===== config.mk =====
export PLATFORM = asap7
export DESIGN_NAME = hwpe_stream_source_realign_desc_flat
export DESIGN_NICKNAME = d
export VERILOG_FILES = /design/src/rtl/hwpe_stream_package.sv /design/src/rtl/hwpe_stream_intf_stream.sv /design/src/rtl/hwpe_stream_realign_desc_fifo.sv /design/src/rtl/hwpe_stream_source_realign_desc.sv /design/src/flat_wrapper.sv
export SDC_FILE = /design/constraint.sdc
export NUM_CORES = 1
export LEC_CHECK = 0
export BUFFER_PORTS_ARGS = -buffer_cell BUFx2_ASAP7_75t_R
export CAP_MARGIN = 20
export CORE_ASPECT_RATIO = 1.2
export CORE_MARGIN = 1
export CORE_UTILIZATION = 50
export CORNER = BC
export DETAILED_ROUTE_END_ITERATION = 12
export HOLD_SLACK_MARGIN = 8.0
export PLACE_DENSITY = 0.71
export REMOVE_ABC_BUFFERS = 1
export SKIP_LAST_GASP = 1
export SLEW_MARGIN = 10
export SYNTH_ARGS = -nofsm -noshare
export SYNTH_HDL_FRONTEND = slang
export SYNTH_SLANG_ARGS = --single-unit

===== constraint.sdc =====
# times in ps, capacitances in fF
create_clock -name clk_i -period 501 [get_ports clk_i]
set_clock_uncertainty 20 [all_clocks]
set_input_delay 100.2 -clock clk_i [delete_from_list [all_inputs] [get_ports clk_i]]
set_output_delay 100.2 -clock clk_i [all_outputs]
set_load 2 [all_outputs]

===== src/rtl/hwpe_stream_package.sv =====
// Shared types for the descriptor-driven source realigner.
package hwpe_stream_package;

    localparam int unsigned REALIGN_DATA_WIDTH = 32;
    localparam int unsigned REALIGN_LEN_WIDTH  = 16;
    localparam int unsigned REALIGN_OFF_WIDTH  = $clog2(REALIGN_DATA_WIDTH / 8);

    typedef struct packed {
        logic [REALIGN_OFF_WIDTH-1:0] offset;
        logic [REALIGN_LEN_WIDTH-1:0] len;
    } realign_desc_t;

    typedef enum logic [2:0] {
        IDLE,
        PASS,
        PRIME,
        STREAM,
        FLUSH
    } realign_state_t;

endpackage


===== src/rtl/hwpe_stream_intf_stream.sv =====
// Valid/ready stream with byte strobes.
interface hwpe_stream_intf_stream #(
    parameter int unsigned DATA_WIDTH = 32
) ();
    logic                    valid;
    logic                    ready;
    logic [DATA_WIDTH-1:0]   data;
    logic [DATA_WIDTH/8-1:0] strb;

    modport source (output valid, data, strb, input ready);
    modport sink   (input valid, data, strb, output ready);
endinterface


===== src/rtl/hwpe_stream_realign_desc_fifo.sv =====
// Register FIFO of line descriptors; a pop frees its slot for a same-cycle push.
module hwpe_stream_realign_desc_fifo
    import hwpe_stream_package::*;
#(
    parameter int unsigned DEPTH = 4
) (
    input  logic                   clk_i,
    input  logic                   rst_i,
    input  logic                   clear_i,
    input  logic                   push_i,
    input  logic                   pop_i,
    input  realign_desc_t          data_i,
    output realign_desc_t          data_o,
    output logic                   full_o,
    output logic                   empty_o,
    output logic [$clog2(DEPTH):0] count_o
);
    localparam int unsigned PW = $clog2(DEPTH);
    localparam int unsigned CW = PW + 1;

    realign_desc_t   mem_q [DEPTH];
    logic [PW-1:0]   wr_ptr_q, rd_ptr_q;
    logic [CW-1:0]   count_q;
    logic            do_push, do_pop;

    assign empty_o = (count_q == '0);
    assign full_o  = (count_q == CW'(DEPTH));
    assign count_o = count_q;
    assign data_o  = mem_q[rd_ptr_q];

    assign do_pop  = pop_i && !empty_o;
    assign do_push = push_i && (!full_o || do_pop);

    always_ff @(posedge clk_i or posedge rst_i) begin
        if (rst_i) begin
            wr_ptr_q <= '0;
            rd_ptr_q <= '0;
            count_q  <= '0;
        end else if (clear_i) begin
            wr_ptr_q <= '0;
            rd_ptr_q <= '0;
            count_q  <= '0;
        end else begin
            if (do_push) wr_ptr_q <= wr_ptr_q + PW'(1);
            if (do_pop)  rd_ptr_q <= rd_ptr_q + PW'(1);
            case ({do_push, do_pop})
                2'b10:   count_q <= count_q + CW'(1);
                2'b01:   count_q <= count_q - CW'(1);
                default: count_q <= count_q;
            endcase
        end
    end

    always_ff @(posedge clk_i) begin
        if (do_push && !clear_i) mem_q[wr_ptr_q] <= data_i;
    end
endmodule


===== src/rtl/hwpe_stream_source_realign_desc.sv =====
// Realigns a misaligned TCDM load stream into aligned words, one descriptor per line.
module hwpe_stream_source_realign_desc
    import hwpe_stream_package::*;
#(
    parameter int unsigned DATA_WIDTH      = REALIGN_DATA_WIDTH,
    parameter int unsigned LEN_WIDTH       = REALIGN_LEN_WIDTH,
    parameter int unsigned DESC_FIFO_DEPTH = 4
) (
    input  logic                             clk_i,
    input  logic                             rst_i,
    input  logic                             clear_i,
    input  logic                             desc_valid_i,
    output logic                             desc_ready_o,
    input  logic [$clog2(DATA_WIDTH/8)-1:0]  desc_offset_i,
    input  logic [LEN_WIDTH-1:0]             desc_len_i,
    hwpe_stream_intf_stream.sink             stream_i,
    hwpe_stream_intf_stream.source           stream_o,
    output logic                             busy_o,
    output logic [$clog2(DESC_FIFO_DEPTH):0] desc_count_o
);
    localparam int unsigned BW    = DATA_WIDTH / 8;
    localparam int unsigned OFF_W = $clog2(BW);
    localparam int unsigned CNT_W = LEN_WIDTH + 1;
    localparam int unsigned SH_W  = OFF_W + 4;
    localparam logic [BW-1:0] STRB_ALL = '1;

    realign_state_t        state_q, state_d;
    realign_desc_t         fifo_in, fifo_out;
    logic                  fifo_push, fifo_pop, fifo_full, fifo_empty;
    logic [OFF_W-1:0]      h_off, off_q, rem_q;
    logic [LEN_WIDTH-1:0]  h_len;
    logic [CNT_W-1:0]      n_in_h, n_out_h, n_in_q, n_out_q, cnt_q, cnt_d;
    logic [DATA_WIDTH-1:0] prev_q, stitch, out_data;
    logic [SH_W-1:0]       sh_prev, sh_cur;
    logic [BW-1:0]         last_strb;
    logic                  in_ready, out_valid, last_beat, in_hs, unused_in_strb;

    assign unused_in_strb = ^stream_i.strb;

    assign fifo_in.offset = REALIGN_OFF_WIDTH'(desc_offset_i);
    assign fifo_in.len    = REALIGN_LEN_WIDTH'(desc_len_i);
    assign fifo_pop       = (state_q == IDLE) && !fifo_empty && !clear_i;
    assign desc_ready_o   = !fifo_full || fifo_pop;
    assign fifo_push      = desc_valid_i && desc_ready_o && !clear_i;

    hwpe_stream_realign_desc_fifo #(
        .DEPTH (DESC_FIFO_DEPTH)
    ) i_desc_fifo (
        .clk_i   (clk_i),
        .rst_i   (rst_i),
        .clear_i (clear_i),
        .push_i  (fifo_push),
        .pop_i   (fifo_pop),
        .data_i  (fifo_in),
        .data_o  (fifo_out),
        .full_o  (fifo_full),
        .empty_o (fifo_empty),
        .count_o (desc_count_o)
    );

    assign h_off   = OFF_W'(fifo_out.offset);
    assign h_len   = LEN_WIDTH'(fifo_out.len);
    assign n_in_h  = (CNT_W'(h_off) + CNT_W'(h_len) + CNT_W'(BW - 1)) >> OFF_W;
    assign n_out_h = (CNT_W'(h_len) + CNT_W'(BW - 1)) >> OFF_W;

    // Previous word supplies the low bytes, current word the high bytes.
    assign sh_prev   = SH_W'({off_q, 3'b000});
    assign sh_cur    = SH_W'(DATA_WIDTH) - sh_prev;
    assign stitch    = (prev_q >> sh_prev) | (stream_i.data << sh_cur);
    assign last_strb = (rem_q == '0) ? STRB_ALL : ~(STRB_ALL << rem_q);

    always_comb begin
        state_d   = state_q;
        cnt_d     = cnt_q;
        in_ready  = 1'b0;
        out_valid = 1'b0;
        out_data  = '0;
        last_beat = 1'b0;
        case (state_q)
            IDLE: begin
                if (!fifo_empty && h_len != '0) begin
                    if (h_off == '0) begin
                        state_d = PASS;
                        cnt_d   = n_out_h;
                    end else begin
                        state_d = PRIME;
                    end
                end
            end
            PASS: begin
                out_valid = stream_i.valid;
                out_data  = stream_i.data;
                in_ready  = stream_o.ready;
                last_beat = (cnt_q == CNT_W'(1));
                if (stream_i.valid && stream_o.ready) begin
                    cnt_d = cnt_q - CNT_W'(1);
                    if (cnt_q == CNT_W'(1)) state_d = IDLE;
                end
            end
            PRIME: begin
                in_ready = 1'b1;
                if (stream_i.valid) begin
                    cnt_d   = n_in_q - CNT_W'(1);
                    // A line fitting in one input word has nothing to stitch.
                    state_d = (n_in_q == CNT_W'(1)) ? FLUSH : STREAM;
                end
            end
            STREAM: begin
                out_valid = stream_i.valid;
                out_data  = stitch;
                in_ready  = stream_o.ready;
                last_beat = (cnt_q == CNT_W'(1)) && (n_in_q != n_out_q);
                if (stream_i.valid && stream_o.ready) begin
                    cnt_d = cnt_q - CNT_W'(1);
                    if (cnt_q == CNT_W'(1)) state_d = (n_in_q == n_out_q) ? FLUSH : IDLE;
                end
            end
            FLUSH: begin
                out_valid = 1'b1;
                out_data  = prev_q >> sh_prev;
                last_beat = 1'b1;
                if (stream_o.ready) state_d = IDLE;
            end
            default: state_d = IDLE;
        endcase
    end

    assign stream_o.valid = out_valid && !clear_i;
    assign stream_o.data  = out_data;
    assign stream_o.strb  = last_beat ? last_strb : STRB_ALL;
    assign stream_i.ready = in_ready && !clear_i;
    assign in_hs          = stream_i.valid && stream_i.ready;
    assign busy_o         = (state_q != IDLE) || !fifo_empty;

    always_ff @(posedge clk_i or posedge rst_i) begin
        if (rst_i) begin
            state_q <= IDLE;
            cnt_q   <= '0;
            prev_q  <= '0;
            off_q   <= '0;
            rem_q   <= '0;
            n_in_q  <= '0;
            n_out_q <= '0;
        end else if (clear_i) begin
            state_q <= IDLE;
            cnt_q   <= '0;
            prev_q  <= '0;
            off_q   <= '0;
            rem_q   <= '0;
            n_in_q  <= '0;
            n_out_q <= '0;
        end else begin
            state_q <= state_d;
            cnt_q   <= cnt_d;
            if (in_hs) prev_q <= stream_i.data;
            if (fifo_pop) begin
                off_q   <= h_off;
                rem_q   <= OFF_W'(h_len);
                n_in_q  <= n_in_h;
                n_out_q <= n_out_h;
            end
        end
    end
endmodule


===== src/flat_wrapper.sv =====
// flat-port wrapper written by rule: the top's interface ports become plain ports
module hwpe_stream_source_realign_desc_flat import hwpe_stream_package::*;
#(
    parameter int unsigned DATA_WIDTH      = REALIGN_DATA_WIDTH,
    parameter int unsigned LEN_WIDTH       = REALIGN_LEN_WIDTH,
    parameter int unsigned DESC_FIFO_DEPTH = 4
)
  (clk_i, rst_i, clear_i, desc_valid_i, desc_ready_o, desc_offset_i, desc_len_i, busy_o, desc_count_o, stream_i_valid, stream_i_data, stream_i_strb, stream_i_ready, stream_o_valid, stream_o_data, stream_o_strb, stream_o_ready);
  hwpe_stream_intf_stream #(.DATA_WIDTH(DATA_WIDTH)) stream_i_i ();
  hwpe_stream_intf_stream #(.DATA_WIDTH(DATA_WIDTH)) stream_o_i ();
  input  logic clk_i;
  input  logic rst_i;
  input  logic clear_i;
  input  logic desc_valid_i;
  output logic desc_ready_o;
  input  logic [$clog2(DATA_WIDTH/8)-1:0] desc_offset_i;
  input  logic [LEN_WIDTH-1:0] desc_len_i;
  output logic busy_o;
  output logic [$clog2(DESC_FIFO_DEPTH):0] desc_count_o;
  input wire logic [$bits(stream_i_i.valid)-1:0] stream_i_valid;
  input wire logic [$bits(stream_i_i.data)-1:0] stream_i_data;
  input wire logic [$bits(stream_i_i.strb)-1:0] stream_i_strb;
  output wire logic [$bits(stream_i_i.ready)-1:0] stream_i_ready;
  output wire logic [$bits(stream_o_i.valid)-1:0] stream_o_valid;
  output wire logic [$bits(stream_o_i.data)-1:0] stream_o_data;
  output wire logic [$bits(stream_o_i.strb)-1:0] stream_o_strb;
  input wire logic [$bits(stream_o_i.ready)-1:0] stream_o_ready;
  assign stream_i_i.valid = stream_i_valid;
  assign stream_i_i.data = stream_i_data;
  assign stream_i_i.strb = stream_i_strb;
  assign stream_i_ready = stream_i_i.ready;
  assign stream_o_valid = stream_o_i.valid;
  assign stream_o_data = stream_o_i.data;
  assign stream_o_strb = stream_o_i.strb;
  assign stream_o_i.ready = stream_o_ready;
  hwpe_stream_source_realign_desc #(.DATA_WIDTH(DATA_WIDTH), .LEN_WIDTH(LEN_WIDTH), .DESC_FIFO_DEPTH(DESC_FIFO_DEPTH)) u_core (.clk_i(clk_i), .rst_i(rst_i), .clear_i(clear_i), .desc_valid_i(desc_valid_i), .desc_ready_o(desc_ready_o), .desc_offset_i(desc_offset_i), .desc_len_i(desc_len_i), .stream_i(stream_i_i), .stream_o(stream_o_i), .busy_o(busy_o), .desc_count_o(desc_count_o));
endmodule

==> results.cfg <==
[detailed_routing]
dr.pass1.iters = 4
totalWireLength_mm = 3.20
via_per_inst = 7.62
num_vias = 11400
postRouteAntennaNets = 0
drc_errors = 0
route.detailed.wl_per_inst_um = 2.15
drtIter0Drc = 291

[die]
die_x_um = 18.1
die_area_um2 = 384
num_rows = 71
io_pins = 103
start_util = 0.504
core_region_area_um2 = 307
die_y_um = 21.3

[synthesis]
ys_types = 43
synthTopCellsByArea = DFFASRHQNx1, DFFHQNx1, NAND2x1
synth_top_cell_by_area = DFFASRHQNx1
syn_avg_cell_area_um2 = 0.129
async_flop_share = 0.564
syn_inst = 1201
synth_fa_ha_area_frac = 0.00132
ys_top_cells_by_count = NAND2x1, INVx1, OA21x2, AO21x1, DFFASRHQNx1
syn_area_um2 = 155
synth-simple-area-share = 0.221
synth_comb_area_leader = compound AO/OA/AOI/OAI gates
yosys_warnings = 1
synth_xor_area_frac = 0.0570
synth_seq_cells = 165
synth_top_area_share = 0.228
synth-compound-area-share = 0.271
ys.flop_type = DFFASRHQNx1
synth_most_common_cell = NAND2x1
yosysSeqAreaShare = 0.363

[min_path]
hp-class = flip-flop to flip-flop

[global_route]
grt_first_pass_wirelength_mm = 5.12
first_global_vias = 10300
grt.overflow.total = 0
globalRouteTotalUtil = 0.100
grt_max_degree = 81

[sta]
tightestPinTransition_ps = 174
grt_setup_unrepaired = no
post-route-min-period_ps = 464
relSlewSlack = 0.457
fmax_mhz = 2150
setup_ws_ps = 36.9
hold_violations = 0
finalCritPeriodShare = 0.926
drv_slew = 0
setup_viol = 0

[critical_path]
end_kind = primary output
required_ps = 381
worst-setup-path-type = flip-flop to primary output
start_kind = flip-flop
critPathMaxFanout = 25
cp.arrival_ps = 344

[final_layout]
utilization = 0.557
syn2layout_area_growth_pct = 10.7
layout.nets = 1396
drive_above_1_share = 0.324
num_antenna_cells = 0

[placed_design]
port-buffer-count = 97
place_ws_ps = 98.7
dp_hpwl_mm = 2.22
place_congestion = 0.570

[cts]
cts.sinks = 165
cts_tree = built
cts-root-buf = BUFx4
clkTransAtPathRegs_ps = 14
ctsHoldBuffers = 0
clk_latency_ps = 67
cts-htree-levels = 4
cts_max_path_buffers = 2
numCtsBuffers = 17
cts.repair.resized = 0
post-cts-setup-buffers = 0

[pwr]
p_leak_nw = 98.4
ir_drop_mv = 4.27
p_per_area_nw_per_um2 = 16300
p_total_mw = 2.78

[outcome]
outcome = complete, no violations

[flow_run]
max-cap-violations = 0
cells in the final DEF (no fill, tap or decap), types with 3 or more instances in the layout:
cell,netlist,routed
NAND2x1,143,143
INVx1,125,124
OA21x2,109,109
AO21x1,106,106
BUFx2,70,97
TIEHIx1,1,94
DFFASRHQNx1,93,93
DFFHQNx1,72,72
OR3x1,64,64
AND3x1,44,44
AND2x2,41,41
OA211x2,37,37
XNOR2x2,30,30
NOR2x1,27,27
OAI21x1,26,26
XOR2x2,25,25
AND4x1,22,22
AO32x1,22,22
AO222x2,19,19
OR4x1,17,17
AO22x1,17,17
BUFx10,0,16
AO221x1,14,14
AOI21x1,13,13
BUFx3,17,13
OR2x2,11,11
AO22x2,8,8
BUFx6f,4,6
OR5x1,4,4
INVx5,0,3
BUFx24,0,3
CKINVDCx6p67,0,3
worst max-delay path, stage by stage (launching register included):
cell and delay (ps):
DFFASRHQNx1 84, INVx1 78, AND2x2 47, AO221x1 24, AO32x1 25, BUFx2 17
power breakdown:
part / internal, mW / switching (mW)
Clock: 0.304 / 0.222
Combinational: 0.796 / 0.692
Sequential: 0.622 / 0.149
Total: 1.72 / 1.06
state kept, by name, summed over array words and instances (netlist names):
register and count:
u_core.i_desc_fifo.rd_ptr_q 2, u_core.prev_q 32, u_core.n_in_q 15, u_core.i_desc_fifo.count_o 3, u_core.state_q 3, u_core.off_q 2
u_core.i_desc_fifo.mem_q 72, u_core.cnt_q 17, u_core.i_desc_fifo.wr_ptr_q 2, u_core.rem_q 2, u_core.n_out_q 15
path summary, 6_finish.rpt:
path | cells after the start | slack (ps) | end | from
min | 2 | 25 | u_core.i_desc_fifo.mem_q[0][2] | u_core.i_desc_fifo.mem_q[0][2]
min in group asynchronous | 2 | 38 | u_core.cnt_q[12] | rst_i
max reg2reg | 10 | 89 | u_core.cnt_q[15] | u_core.i_desc_fifo.rd_ptr_q[0]
max in group asynchronous | 3 | 344 | u_core.prev_q[5] | rst_i
max | 5 | 37 | stream_o_data[15] | u_core.off_q[0]
min reg2reg | 2 | 25 | u_core.i_desc_fifo.mem_q[0][2] | u_core.i_desc_fifo.mem_q[0][2]
logic make-up (layout without fill, tap and decap cells):
family,after synthesis,after routing
AOI/OAI and AO/OA,380,380
DFF,165,165
buffers and inverters,220,274
adders and majority gates,1,1
and+or+nand+nor,379,379
xor gates and xnor gates,55,55
other,1,94
through the flow:
step           setup TNS (ps)  cells  area [um^2]  hold slack [ps]
4_1_cts                     0   1490          171             25.4
3_3_place_gp                0   1458          164             24.9
5_1_grt                     0   1490          171             25.9
6_report                    0   1490          171             25.2
3_5_place_dp                0   1458          164             24.7
2_1_floorplan           -22.4   1200          151             24.1
final cells by class:
cell class              count  area [um^2]
clock buffers              22         5.03
multi-input cells         815         85.2
inverters                 126         5.57
clock inverters            10         1.98
fillers                  1636          136
repair buffers            116         9.08
tie cells                  94         4.11
well taps                 142         4.14
flip-flops and latches    165         56.2
metal layers:
metal,up-vias,wire length (um),track usage
M1,4355,-,-
M5,0,87,0.0271
M6,0,0,0
M2,6313,1220,0.236
M4,91,251,0.0182
M3,602,1640,0.208
M7,-,0,0
No activity file was read; power rests on OpenSTA's default activity.
